$ cat config.mk
export PLATFORM = asap7
export DESIGN_NAME = i2c_slave_reg8_dat8
export DESIGN_NICKNAME = d
export VERILOG_FILES = /design/src/rtl/i2c_slave_reg8_dat8.sv
export SDC_FILE = /design/constraint.sdc
export NUM_CORES = 1
export LEC_CHECK = 0
export ABC_AREA = 1
export BUFFER_PORTS_ARGS = -buffer_cell BUFx2_ASAP7_75t_R
export CAP_MARGIN = 10
export CORE_MARGIN = 1.2
export CORE_UTILIZATION = 45
export CORNER = TC
export CTS_CLUSTER_SIZE = 14
export DETAILED_ROUTE_END_ITERATION = 7
export PLACE_DENSITY = 0.72
export SETUP_SLACK_MARGIN = 50.0
export SYNTH_ARGS = -nofsm -noshare
export SYNTH_HDL_FRONTEND = slang
export SYNTH_SLANG_ARGS = --single-unit
$ cat constraint.sdc
# times in ps, capacitances in fF
create_clock -name clk -period 320 [get_ports clk]
set_input_delay 16 -clock clk [delete_from_list [all_inputs] [get_ports clk]]
set_output_delay 16 -clock clk [all_outputs]
set_load 1 [all_outputs]
$ cat src/rtl/i2c_slave_reg8_dat8.sv
// I2C responder: 7-bit device address, 8-bit register pointer, 8-bit data, byte-wide register/ROM port.
// SCL/SDA are oversampled on clk; SDA is driven 3 clk after SCL falls. No clock stretching.
module i2c_slave_reg8_dat8 #(
  parameter logic [6:0] DEV_ADDR = 7'h50,
  parameter int         WRITE_EN = 1
) (
  input  logic       clk,
  input  logic       rst_n,
  input  logic       i2c_sclk,
  input  logic       i2c_sdat_IN,
  output logic       i2c_sdat_OUT,
  output logic       i2c_sdat_OE,
  output logic [7:0] mem_addr,
  input  logic [7:0] mem_rdata,
  output logic [7:0] mem_wdata,
  output logic       mem_we,
  output logic       busy
);

  typedef enum logic [3:0] {
    IDLE, DEVADDR, ACK_DEV, REGADDR, ACK_REG, WDATA, ACK_W, RDATA, MACK, WAIT
  } state_t;

  // [0],[1] synchronizer, [2] history; reset high so release of reset never looks like START
  logic [2:0] scl_sync, sda_sync;
  logic       scl_s, scl_d, sda_s, sda_d;
  logic       scl_rise, scl_fall, start_det, stop_det;

  always_ff @(posedge clk or negedge rst_n) begin
    if (!rst_n) begin
      scl_sync <= 3'b111;
      sda_sync <= 3'b111;
    end else begin
      scl_sync <= {scl_sync[1:0], i2c_sclk};
      sda_sync <= {sda_sync[1:0], i2c_sdat_IN};
    end
  end

  assign scl_s     = scl_sync[1];
  assign scl_d     = scl_sync[2];
  assign sda_s     = sda_sync[1];
  assign sda_d     = sda_sync[2];
  assign scl_rise  = scl_s & ~scl_d;
  assign scl_fall  = ~scl_s & scl_d;
  assign start_det = scl_s & scl_d & sda_d & ~sda_s;
  assign stop_det  = scl_s & scl_d & ~sda_d & sda_s;

  state_t     state, state_nxt;
  logic [7:0] shift, shift_nxt;
  logic [2:0] cnt, cnt_nxt;
  logic       pend, pend_nxt;
  logic       rw, rw_nxt;
  logic       oe, oe_nxt;
  logic       busy_nxt;
  logic [7:0] addr_nxt, wdata_nxt;
  logic       we_nxt;
  logic [7:0] byte_in;

  assign byte_in = {shift[6:0], sda_s};

  always_ff @(posedge clk or negedge rst_n) begin
    if (!rst_n) begin
      state     <= IDLE;
      shift     <= 8'h00;
      cnt       <= 3'd0;
      pend      <= 1'b0;
      rw        <= 1'b0;
      oe        <= 1'b0;
      busy      <= 1'b0;
      mem_addr  <= 8'h00;
      mem_wdata <= 8'h00;
      mem_we    <= 1'b0;
    end else begin
      state     <= state_nxt;
      shift     <= shift_nxt;
      cnt       <= cnt_nxt;
      pend      <= pend_nxt;
      rw        <= rw_nxt;
      oe        <= oe_nxt;
      busy      <= busy_nxt;
      mem_addr  <= addr_nxt;
      mem_wdata <= wdata_nxt;
      mem_we    <= we_nxt;
    end
  end

  // pend marks "8 bits taken, acknowledge on the next SCL fall"
  always_comb begin
    state_nxt = state;
    shift_nxt = shift;
    cnt_nxt   = cnt;
    pend_nxt  = pend;
    rw_nxt    = rw;
    oe_nxt    = oe;
    busy_nxt  = busy;
    addr_nxt  = mem_we ? mem_addr + 8'd1 : mem_addr;
    wdata_nxt = mem_wdata;
    we_nxt    = 1'b0;

    if (start_det) begin
      state_nxt = DEVADDR;
      cnt_nxt   = 3'd0;
      pend_nxt  = 1'b0;
      oe_nxt    = 1'b0;
    end else if (stop_det) begin
      state_nxt = IDLE;
      pend_nxt  = 1'b0;
      oe_nxt    = 1'b0;
      busy_nxt  = 1'b0;
    end else begin
      case (state)
        DEVADDR: begin
          if (scl_rise && !pend) begin
            shift_nxt = byte_in;
            cnt_nxt   = cnt + 3'd1;
            if (cnt == 3'd7) begin
              if (byte_in[7:1] == DEV_ADDR) begin
                busy_nxt = 1'b1;
                rw_nxt   = byte_in[0];
                pend_nxt = 1'b1;
              end else begin
                state_nxt = WAIT;
                oe_nxt    = 1'b0;
              end
            end
          end else if (scl_fall && pend) begin
            pend_nxt  = 1'b0;
            oe_nxt    = 1'b1;
            state_nxt = ACK_DEV;
          end
        end
        ACK_DEV: begin
          if (scl_fall) begin
            cnt_nxt = 3'd0;
            if (rw) begin
              shift_nxt = mem_rdata;
              oe_nxt    = ~mem_rdata[7];
              state_nxt = RDATA;
            end else begin
              oe_nxt    = 1'b0;
              state_nxt = REGADDR;
            end
          end
        end
        REGADDR: begin
          if (scl_rise && !pend) begin
            shift_nxt = byte_in;
            cnt_nxt   = cnt + 3'd1;
            if (cnt == 3'd7) begin
              addr_nxt = byte_in;
              pend_nxt = 1'b1;
            end
          end else if (scl_fall && pend) begin
            pend_nxt  = 1'b0;
            oe_nxt    = 1'b1;
            state_nxt = ACK_REG;
          end
        end
        ACK_REG, ACK_W: begin
          if (scl_fall) begin
            cnt_nxt   = 3'd0;
            oe_nxt    = 1'b0;
            state_nxt = WDATA;
          end
        end
        WDATA: begin
          if (scl_rise && !pend) begin
            shift_nxt = byte_in;
            cnt_nxt   = cnt + 3'd1;
            if (cnt == 3'd7) begin
              if (WRITE_EN != 0) begin
                wdata_nxt = byte_in;
                we_nxt    = 1'b1;
                pend_nxt  = 1'b1;
              end else begin
                state_nxt = WAIT;
              end
            end
          end else if (scl_fall && pend) begin
            pend_nxt  = 1'b0;
            oe_nxt    = 1'b1;
            state_nxt = ACK_W;
          end
        end
        RDATA: begin
          if (scl_fall) begin
            if (cnt == 3'd7) begin
              cnt_nxt   = 3'd0;
              oe_nxt    = 1'b0;
              state_nxt = MACK;
            end else begin
              shift_nxt = {shift[6:0], 1'b0};
              oe_nxt    = ~shift[6];
              cnt_nxt   = cnt + 3'd1;
            end
          end
        end
        MACK: begin
          // Pointer advances at the ACK rise so mem_rdata has half an SCL period to settle
          if (scl_rise && !pend) begin
            if (!sda_s) begin
              addr_nxt = mem_addr + 8'd1;
              pend_nxt = 1'b1;
            end else begin
              state_nxt = WAIT;
            end
          end else if (scl_fall && pend) begin
            pend_nxt  = 1'b0;
            cnt_nxt   = 3'd0;
            shift_nxt = mem_rdata;
            oe_nxt    = ~mem_rdata[7];
            state_nxt = RDATA;
          end
        end
        default: ;
      endcase
    end
  end

  assign i2c_sdat_OE  = oe;
  assign i2c_sdat_OUT = 1'b0;

endmodule

### Word-level counts from Yosys, hierarchy flattened

Index checks and enable logic that the tools add are counted.

* register bits: 41

* equal/unequal tests: 42
* add/subtract/negate cells: 2
* bitwise logic cells: 15
* mux-type cells: 78
* reductions and logical operators: 24

Operator list (number)
* two-way mux 4 bit: 17
* two-way mux 8 bit: 7
* two-way mux 7 bit: 7
* != test 4 bit, second input constant: 11
* != test 5 bit, second input constant: 8
* two-way mux 1 bit: 32
* one-hot mux 4 bit (7 select lines): 1
* one-hot mux 7 bit (4 select lines): 1
* two-way mux 3 bit: 9
* equality test 4 x 3 -> 1 bit, second input constant: 4
* one-hot mux 8 bit (2 select lines): 1
* AND reduction 5 bit: 3
* != test 2 bit, second input constant: 7
* AND reduction 14 bit: 1
* one-hot mux 3 bit (4 select lines): 1
* AND reduction 10 bit: 1
* nonzero test 5 bit: 2
* != test 3 bit, second input constant: 3
* AND reduction 9 bit: 1
* nonzero test 9 bit: 1
* adder 8 x 1 -> 8 bit, second input constant: 1
* equality test 4 x 2 -> 1 bit, second input constant: 2
* NOT 1 bit: 8
* nonzero test 2 bit: 4
* 18 further kinds: 28

### Logic depth before layout (Yosys ltp)

Gate-level depths: netlist of run 1.

* word-level depth: 8
* depth in mapped cells: 11

### Worst setup path after synthesis of run 1

OpenSTA, ideal clock, no wires.

* kind: reg-to-reg
* start: register state[1]
* end: register cnt[2]
* cell stages (with the launch flop): 10
* path slack: -0.5 ps
* arrival: 291.9 ps
* data required time: 291.4 ps
* clock period less this slack: 320.5 ps
* path buffers: 0
* cells stage by stage: DFFASRHQNx1 INVx3 NOR2x2 NAND2x2 INVx5 NAND2x2 OAI21x1 OAI21x1 NAND2x1 OAI21x1

* cells in the longest elaborated chain, start to end: 5

Ends and longest elaborated chain
* start, declared: line 48 `state_t state, state_nxt;`
* start signal, assigned: line 74 `state <= state_nxt;`
* equality test 4 x 3 -> 1 bit (tied with other cells): line 111 `case (state)`
* OR reduction 3 bit (no line)
* one-hot mux 3 bit (4 select lines): line 111
* two-way mux 3 bit: line 105 `end else if (stop_det) begin`
* two-way mux 3 bit: line 100 `if (start_det) begin`
* end signal, assigned: line 76 `cnt <= cnt_nxt;`
* end, declared: line 50 `logic [2:0] cnt, cnt_nxt;`

Parallel ways exist; a longest one is shown, timed or not. The select of a mux whose other input is x is not followed.
A chain may end at the register's enable or synchronous reset.

### Worst setup path in the final report of run 1

* start: register state[0]
* end: register state[3]

* cells in the longest elaborated chain, start to end: 5

Ends and longest elaborated chain (line)
* equality test 4 x 3 -> 1 bit: 111
* OR reduction 2 bit: 111
* one-hot mux 4 bit (7 select lines): 111
* two-way mux 4 bit: 105
* two-way mux 4 bit: 100

Parallel ways exist; a longest one is shown, timed or not.

==> results of run 1 <==
registers in the layout (all words and copies together), names as in the netlist:
register / cells
i2c_sdat_OE: 1
mem_we: 1
scl_sync: 3
shift: 7
mem_wdata: 8
state: 4
mem_addr: 8
busy: 1
rw: 1
sda_sync: 3
cnt: 3
pend: 1
routing by layer:
| metal | vias up | track usage, % | routed length (µm) | share of wire (%) |
|---|---|---|---|---|
| M1 | 1446 | - | - | - |
| M2 | 2044 | 17.7 | 378 | 37 |
| M3 | 189 | 16.5 | 534 | 53 |
| M4 | 26 | 1.45 | 76 | 7.5 |
| M5 | 0 | 1.52 | 19 | 1.9 |
| M6 | 0 | 0 | 0 | 0 |
| M7 | - | 0 | 0 | 0 |
layout make-up:
| type | count | area (µm²) | area share (%) |
|---|---|---|---|
| Sequential cell | 41 | 15.5 | 25.2 |
| Inverter | 59 | 2.96 | 4.79 |
| Tie cell | 42 | 1.84 | 2.98 |
| Clock inverter | 1 | 0.117 | 0.189 |
| Timing Repair Buffer | 111 | 9.43 | 15.3 |
| Multi-Input combinational cell | 260 | 29.0 | 46.9 |
| Clock buffer | 7 | 0.714 | 1.16 |
| Tap cell | 74 | 2.16 | 3.49 |
where the power goes:
| group | leakage, µW | switching, µW | internal, µW | total, µW |
|---|---|---|---|---|
| registers | 0.00635 | 32.4 | 153 | 186 |
| clock network | 0.000972 | 54.3 | 39.1 | 93.4 |
| logic | 0.0455 | 419 | 308 | 727 |
| total | 0.0528 | 506 | 501 | 1010 |
placed cells by master, fill, tap and decap left out, drive strengths merged:
cell type / instances
XNOR2: 1
OA22: 1
NAND3: 10
OR3: 3
NAND2: 43
AOI22: 3
OA211: 1
OA21: 9
INV: 60
NOR2: 56
BUF: 118
XOR2: 8
AO22: 2
AND3: 8
AOI21: 16
AOI211: 3
AO221: 1
OAI21: 42
OR2: 2
TIEHI: 41
AND2: 14
DFFASRHQN: 41
TIELO: 1
AO21: 31
NOR3: 4
OAI22: 2
critical path, delay by kind of cell (launching register included):
kind | cells | cell delay, ps
buffers and inverters | 3 | 61
AO/OA/AOI/OAI | 3 | 82
AND/OR/NAND/NOR | 3 | 63
flip-flops | 1 | 67
worst paths after layout:
path	end	slack, ps	cells after the start
min	shift[5]$_DFFE_PN0P_	3	5
min reg2reg	sda_sync[1]$_DFF_PN1_	45	1
min in group asynchronous	sda_sync[0]$_DFF_PN1_	6	4
max	state[3]$_DFFE_PN0P_	29	9
max reg2reg	state[3]$_DFFE_PN0P_	29	9
max in group asynchronous	i2c_sdat_OE$_DFFE_PN0P_	235	5
metrics by stage:
| stage | setup WS [ps] | std cells | utilization, % | total power [µW] |
|---|---|---|---|---|
| 6_report | 29.3 | 595 | 61.2 | 1010 |
| 5_1_grt | 20.9 | 595 | 61.2 | 1050 |
| 4_1_cts | 33.4 | 582 | 59.7 | 987 |
| 3_5_place_dp | 8.06 | 528 | 53.6 | 782 |
| 3_3_place_gp | 11.0 | 528 | 53.6 | 778 |
| 2_1_floorplan | 4.44 | 409 | - | 696 |
repair_timing:
| action | in CTS | in global routing |
|---|---|---|
| endpoints found under the hold margin | 34 | 2 |
| hold buffers | 19 | 2 |
| endpoints found under the setup margin | 28 | 30 |
| pin swaps | 19 | 18 |
| gates cloned | 0 | 2 |
| resized for setup | 27 | 10 |
| setup buffers | 27 | 9 |
cell families after synthesis:
group	count (synthesis)	synth area share [%]
compound gates	111	26.5
xor+xnor	9	3.11
buf+inv	68	8.03
flops	41	33.4
other cells	2	0.188
simple gates	138	28.7
==> impl_metrics.py, run 1 <==
metrics = {
    "status": {
        "status": "completed",
    },
    "synthesis": {
        "synthArstFlopShare_pct": 100,
        "syn_area_um2": 46.5,
        "netlist_top_cells_area": "DFFASRHQNx1 33%, OAI21x1 11%, NOR2x1 10%",
        "synth_top_area_share_pct": 33.4,
        "ys_seq_elements": 41,
        "ys_seq_area_share_pct": 33.4,
        "synth_flop_cell": "DFFASRHQNx1",
        "syn-mean-instance-area_um2": 0.126,
        "synth.largest_area_cell": "DFFASRHQNx1",
        "syn_inst": 369,
        "yosys_warnings": 1,
        "ys_types": 35,
        "synth_common_cells": "53 x NOR2x1, 48 x INVx1, 42 x OAI21x1, 41 x DFFASRHQNx1, 41 x NAND2x1",
        "yosysMostFrequentCell": "NOR2x1",
    },
    "clock_network": {
        "htreeDepth": 2,
        "clkSlewWorstSetupHoldPaths_ps": 42,
        "cts_tree": "built",
        "clock_latency_ps": 57,
        "cts-root-buf": "BUFx2",
        "cts.sinks": 41,
        "cts_buffers": 5,
        "clockBufferDepth": 2,
    },
    "hold_path": {
        "hold_class": "primary input to register",
        "worstHoldStart": "mem_rdata[5]",
    },
    "routing": {
        "wirelength_um": 1010,
        "dr.first_iter.drc_count": 75,
        "antenna_left": 0,
        "drtPass1Iterations": 2,
        "drc": 0,
        "wl_per_cell_um": 1.70,
        "vias": 3705,
        "routed_via_density": 6.23,
    },
    "critical_path": {
        "worst_setup_path_start_kind": "register",
        "crit_type": "register to register",
        "crit_arrival_ps": 333,
        "crit_fanout": 6,
        "crit_chain": "BUFx6f, BUFx3, AOI211x1, NOR2x1, INVx2, NAND2x1, AOI21x1, OAI21x1, NAND2x1",
        "startpoint": "state[0]$_DFFE_PN0P_",
        "crit_path_max_incr_delay_ps": 67,
        "required_ps": 362,
        "reg2reg_from": "state[0]$_DFFE_PN0P_",
        "worstSetupEndpointType": "register",
        "cp_common_cell": "NAND2x1",
        "slowest_stage": "DFFASRHQNx1",
    },
    "place": {
        "hpwlAfterDp_um": 729,
        "io_buffers": 30,
        "place.gp.congestion": 0.570,
        "placed_area_um2": 54.1,
    },
    "floorplanning": {
        "die-area_um2": 158,
        "die_h_um": 12.6,
        "rows": 37,
        "ioPinCount": 32,
        "coreArea_um2": 101,
        "die_w_um": 12.6,
        "start_util_pct": 46.1,
    },
    "global_routing": {
        "grt_max_degree": 19,
        "grt_overflow": 0,
        "gr-usage-all-layers_pct": 7.71,
        "grt_pass1_wl_um": 1630,
        "grt_pass1_vias": 3453,
    },
    "sta": {
        "fin_hold_ws_ps": 3.37,
        "fmax_mhz": 3440,
        "period_share_pct": 90.9,
        "hold_viol_final": 0,
        "slew_viol_final": 0,
        "finalSetupViolCount": 0,
        "relSlewSlack_pct": 72.5,
        "finalCriticalPeriod_ps": 291,
        "worst_pin_slew_ps": 88.1,
        "fin_tns_setup_ps": 0,
        "skew_ps": 6.69,
        "rsz0062_at_grt": "yes",
    },
    "final_layout": {
        "stdcell_area_um2": 61.7,
        "fill_cells": 539,
        "area_growth_pct": 32.9,
        "drive_gt1_share_pct": 38.0,
        "antenna_cells": 0,
        "nNetsFinal": 532,
    },
    "power_and_ir_drop": {
        "p_per_area_nw_per_um2": 16300,
        "p_leak_uw": 0.0528,
        "max-vdd-ir-drop_uv": 5190,
    },
    "flow_run": {
        "maxCapViolCount": 0,
    },
}
(Power assumes the default switching activity.)
==> inputs of run 2 (changes only) <==
Settings changed: CAP_MARGIN 10 to 5, CORE_UTILIZATION 45 to 25, MAX_ROUTING_LAYER from default to M5, PLACE_DENSITY 0.72 to 0.49.
==> impl_metrics.py, run 2 (synthesized netlist as in run 1, its figures left out) <==
metrics = {
    "floorplanning": {
        "start_util_pct": 25.9,
        "ioPinCount": 32,
        "rows": 49,
        "coreArea_um2": 179,
        "die-area_um2": 257,
        "die_w_um": 16.0,
        "die_h_um": 16.0,
    },
    "clock_network": {
        "htreeDepth": 2,
        "clock_latency_ps": 60,
        "clockBufferDepth": 2,
        "clkSlewWorstSetupHoldPaths_ps": 26,
        "cts_tree": "built",
        "cts.sinks": 41,
        "cts-root-buf": "BUFx4",
        "cts_buffers": 5,
    },
    "routing": {
        "routed_via_density": 5.87,
        "antenna_left": 0,
        "wl_per_cell_um": 1.75,
        "drc": 0,
        "wirelength_um": 1070,
        "dr.first_iter.drc_count": 45,
        "vias": 3580,
        "drtPass1Iterations": 4,
    },
    "final_layout": {
        "top_regs": "mem_addr x8, mem_wdata x8, shift x7",
        "multiInputGateArea_um2": 28.6,
        "mostFrequentLayoutCells": "49 x BUFx2, 48 x NOR2x1, 48 x BUFx3, 42 x INVx1, 42 x OAI21x1",
        "drive_gt1_share_pct": 35.9,
        "final_cells": 610,
        "area_growth_pct": 31.8,
        "stdcell_area_um2": 61.3,
        "layout_commonest_cell": "BUFx2",
        "antenna_cells": 0,
        "nNetsFinal": 523,
        "seq_area_um2": 15.5,
        "fill_cells": 863,
    },
    "critical_path": {
        "worst_setup_path_start_kind": "register",
        "crit_type": "register to register",
        "crit_arrival_ps": 330,
        "crit_fanout": 7,
        "worstSetupEndpointType": "register",
        "required_ps": 361,
    },
    "sta": {
        "finalSetupViolCount": 0,
        "skew_ps": 3.97,
        "rsz0062_at_grt": "yes",
        "relSlewSlack_pct": 77.5,
        "fin_tns_setup_ps": 0,
        "worst_pin_slew_ps": 72.0,
        "period_share_pct": 90.2,
        "finalCriticalPeriod_ps": 289,
        "slew_viol_final": 0,
        "hold_viol_final": 0,
        "fmax_mhz": 3460,
        "fin_hold_ws_ps": 2.06,
    },
    "power_and_ir_drop": {
        "p_leak_uw": 0.0509,
        "max-vdd-ir-drop_uv": 3210,
        "p_per_area_nw_per_um2": 16300,
    },
    "global_routing": {
        "grt_pass1_wl_um": 1720,
        "gr-usage-all-layers_pct": 6.69,
        "grt_overflow": 0,
        "grt_max_degree": 22,
        "grt_pass1_vias": 3343,
    },
    "place": {
        "place.gp.congestion": 0.611,
        "placedCellCount": 554,
        "hpwlAfterDp_um": 830,
        "placed_area_um2": 55.0,
        "io_buffers": 30,
    },
    "flow_run": {
        "maxCapViolCount": 0,
    },
    "hold_path": {
        "hold_class": "primary input to async pin",
    },
    "status": {
        "status": "completed",
    },
}
run 2: changes by cell type in the layout (fill, tap and decap cells not counted), moves of 2 or more:
| cell | before | now |
|---|---|---|
| INVx3 | 3 | 5 |
| INVx4 | 2 | 0 |
| NAND2x2 | 10 | 8 |
| NOR2x1 | 43 | 48 |
| NAND2x1 | 33 | 35 |
| NOR2x2 | 13 | 8 |
| BUFx3 | 52 | 48 |
| BUFx4 | 0 | 5 |
| BUFx2 | 56 | 49 |
| BUFx6f | 8 | 5 |
run 2: path summary, 6_finish.rpt:
check | from | end | slack (ps) | depth (start not counted)
max reg2reg | state[3]$_DFFE_PN0P_ | shift[3]$_DFFE_PN0P_ | 31 | 8
min in group clk | mem_rdata[4] | shift[4]$_DFFE_PN0P_ | 5 | 5
max in group asynchronous | rst_n | mem_addr[6]$_DFF_PN0_ | 246 | 5
max | state[3]$_DFFE_PN0P_ | shift[3]$_DFFE_PN0P_ | 31 | 8
min reg2reg | scl_sync[0]$_DFF_PN1_ | scl_sync[1]$_DFF_PN1_ | 46 | 1
min | rst_n | scl_sync[0]$_DFF_PN1_ | 2 | 4
run 2: report_power, final:
part	switching [µW]	leakage, µW	internal, µW	total [µW]
clock	55.6	0.00127	53.8	109
sequential	33.3	0.00635	154	187
combinational	408	0.0433	294	703
total	497	0.0509	502	999
run 2: area by class of cell:
cell class	instances	share of cell area, %
multi-input cells	260	46.7
clock buffers	7	1.45
repair buffers	102	13.9
tie cells	42	3.00
clock inverters	1	0.167
flip-flops and latches	41	25.4
inverters	59	4.81
well taps	98	4.66
run 2: worst max-delay path, cell delays in order, from the launching register on:
cell and delay, ps:
DFFASRHQNx1 65, BUFx3 30, NOR2x2 14, NAND2x2 23, BUFx3 30, NAND2x2 15, OAI22x1 18, OR3x2 54
OAI21x1 18
run 2: layer usage:
metal | share of wire (%) | wire length (µm) | track usage, % | up-vias
M1 | - | - | - | 1428
M2 | 42 | 454 | 12.0 | 1991
M3 | 49 | 529 | 10.5 | 137
M4 | 6.2 | 66 | 1.40 | 24
M5 | 1.9 | 20 | 0.986 | 0
M6 | 0 | 0 | - | 0
M7 | 0 | 0 | - | -
run 2: timing repair:
action / CTS / global route
setup buffers: 17 / 10
hold endpoints to repair: 30 / 0
gates resized for setup: 21 / 6
setup endpoints to repair: 30 / 31
pin swaps: 22 / 18
cloned: 1 / 1
hold buffers: 19 / 0
run 2: per-stage QoR:
stage | setup slack, ps | total power [µW] | util [%]
2_1_floorplan | 4.44 | 696 | -
3_3_place_gp | 14.3 | 794 | 30.7
3_5_place_dp | 14.0 | 796 | 30.7
4_1_cts | 34.0 | 985 | 33.6
5_1_grt | 23.2 | 1040 | 34.2
6_report | 31.4 | 999 | 34.2
==> inputs of run 3 (changes only) <==
--- a/config.mk
+++ b/config.mk
@@ -16,4 +16,5 @@
 export MAX_ROUTING_LAYER = M5
 export PLACE_DENSITY = 0.49
+export RECOVER_POWER = 100
 export SETUP_SLACK_MARGIN = 50.0
 export SYNTH_ARGS = -nofsm -noshare
==> constraint.sdc (replaced) <==
# times in ps, capacitances in fF
create_clock -name clk -period 320 [get_ports clk]
set_input_delay 48 -clock clk [delete_from_list [all_inputs] [get_ports clk]]
set_output_delay 48 -clock clk [all_outputs]
set_load 1 [all_outputs]
==> impl_metrics.py, run 3 (synthesized netlist as in run 1, its figures left out) <==
metrics = {
    "final_layout": {
        "final_cells": 588,
        "nNetsFinal": 501,
        "antenna_cells": 0,
        "area_growth_pct": 26.1,
        "mostFrequentLayoutCells": "52 x NOR2x1, 48 x INVx1, 42 x OAI21x1, 42 x BUFx3",
        "fill_cells": 912,
        "layout_commonest_cell": "NOR2x1",
        "drive_gt1_share_pct": 30.4,
        "top_regs": "mem_addr x8, mem_wdata x8, shift x7",
        "seq_area_um2": 15.5,
        "multiInputGateArea_um2": 27.8,
    },
    "sta": {
        "relSlewSlack_pct": 53.0,
        "fin_tns_setup_ps": 0,
        "hold_viol_final": 0,
        "period_share_pct": 93.1,
        "skew_ps": 5.41,
        "worst_pin_slew_ps": 151,
        "rsz0062_at_grt": "yes",
        "fmax_mhz": 3360,
        "finalCriticalPeriod_ps": 298,
        "finalSetupViolCount": 0,
        "slew_viol_final": 0,
    },
    "power_and_ir_drop": {
        "p_switching_uw": 485,
        "swShare_pct": 49.9,
        "p_per_area_nw_per_um2": 16600,
        "combinationalPowerShare_pct": 69.2,
        "p_int_uw": 487,
        "max-vdd-ir-drop_uv": 3430,
        "power.total_uw": 972,
        "p_clk_share_pct": 11.4,
        "p_leak_uw": 0.0473,
        "seqPwrFrac_pct": 19.3,
    },
    "critical_path": {
        "crit_chain": "INVx1, BUFx3, OAI21x1, NAND3x1, BUFx3, OAI21x1, NAND2x1, INVx1, OAI21x1, OAI21x1",
        "cp_common_cell": "OAI21x1",
        "crit_fanout": 5,
        "crit_type": "register to register",
        "worstSetupEndpointType": "register",
        "crit_family": "buffers and inverters",
        "crit_arrival_ps": 343,
        "worst_setup_path_start_kind": "register",
        "slowest_stage": "DFFASRHQNx1",
        "crit_path_max_incr_delay_ps": 81,
        "path_buf_inv": 4,
        "required_ps": 365,
    },
    "place": {
        "io_buffers": 30,
        "place.gp.congestion": 0.619,
        "hpwlAfterDp_um": 842,
        "placedCellCount": 554,
    },
    "floorplanning": {
        "coreArea_um2": 179,
        "rows": 49,
        "start_util_pct": 25.9,
        "die_h_um": 16.0,
        "ioPinCount": 32,
        "die_w_um": 16.0,
        "die-area_um2": 257,
    },
    "clock_network": {
        "cts.sinks": 41,
        "cts_buffers": 5,
        "cts_tree": "built",
        "htreeDepth": 2,
        "cts-root-buf": "BUFx4",
        "clkSlewWorstSetupHoldPaths_ps": 27,
        "clock_latency_ps": 61,
        "clockBufferDepth": 2,
    },
    "routing": {
        "drtPass1Iterations": 4,
        "vias": 3478,
        "wirelength_um": 1070,
        "drc": 0,
        "dr.first_iter.drc_count": 53,
        "routed_via_density": 5.91,
        "wl_per_cell_um": 1.81,
        "antenna_left": 0,
    },
    "global_routing": {
        "gr-usage-all-layers_pct": 6.74,
        "grt_pass1_wl_um": 1730,
        "grt_overflow": 0,
        "grt_pass1_vias": 3291,
        "grt_max_degree": 31,
    },
    "status": {
        "status": "completed",
    },
    "flow_run": {
        "maxCapViolCount": 0,
    },
    "hold_path": {
        "hold_class": "primary input to register",
    },
}
[run 3: layout make-up]
class | instances | area share, %
clock inverters | 1 | 0.149
well taps | 98 | 4.88
inverters | 59 | 4.80
repair buffers | 81 | 11.5
clock buffers | 7 | 1.57
multi-input cells | 259 | 47.4
flip-flops and latches | 41 | 26.5
tie cells | 42 | 3.14
[run 3: worst paths after layout]
path	startpoint	end	slack [ps]	depth (start not counted)
setup / recovery	state[2]$_DFFE_PN0P_	i2c_sdat_OE$_DFFE_PN0P_	22	10
hold / removal	i2c_sclk	scl_sync[0]$_DFF_PN1_	5	2
setup reg to reg	state[2]$_DFFE_PN0P_	i2c_sdat_OE$_DFFE_PN0P_	22	10
hold reg to reg	scl_sync[0]$_DFF_PN1_	scl_sync[1]$_DFF_PN1_	46	1
max in group asynchronous	rst_n	mem_addr[7]$_DFF_PN0_	218	2
min in group asynchronous	rst_n	busy$_DFFE_PN0P_	10	1
[run 3: power by group through the flow]
stage | combinational [µW] | clock (µW) | sequential (µW)
final | 673 | 111 | 188
after CTS | 650 | 114 | 189
after global routing | 706 | 119 | 191
after floorplan | 506 | 0 | 190
after detailed placement | 595 | 0 | 199
after global placement | 595 | 0 | 199
[run 3: routing by layer]
layer | routed length, µm | track usage (%) | vias up | share of wire (%)
M5 | 25 | 1.13 | 0 | 2.3
M3 | 514 | 10.1 | 148 | 48
M2 | 448 | 12.2 | 1924 | 42
M6 | 0 | - | 0 | 0
M4 | 76 | 1.78 | 22 | 7.1
M1 | - | - | 1384 | -
M7 | 0 | - | - | 0
[run 3: worst register-to-register path, stage delays in order (launching register included)]
cell and delay (ps):
DFFASRHQNx1 81, INVx1 36, BUFx3 29, OAI21x1 18
NAND3x1 21, BUFx3 29, OAI21x1 16, NAND2x1 16
INVx1 15, OAI21x1 12, OAI21x1 10
[run 3: through the flow]
step	utilization, %	setup WS (ps)	area (µm²)	hold WS [ps]
final	32.7	22.2	58.6	4.84
after global routing	32.7	7.80	58.6	0.719
after CTS	32.4	33.1	58.0	2.93
after detailed placement	30.7	16.1	55.0	47.7
after global placement	30.7	18.3	55.0	46.9
after floorplan	-	4.44	48.6	21.3
[run 3: timing repair]
action,CTS,global route
setup buffers,15,8
hold endpoints to repair,2,0
resized for setup,9,9
setup endpoints to repair,28,27
hold buffers,2,0
pin swaps,11,9
cloned,1,0
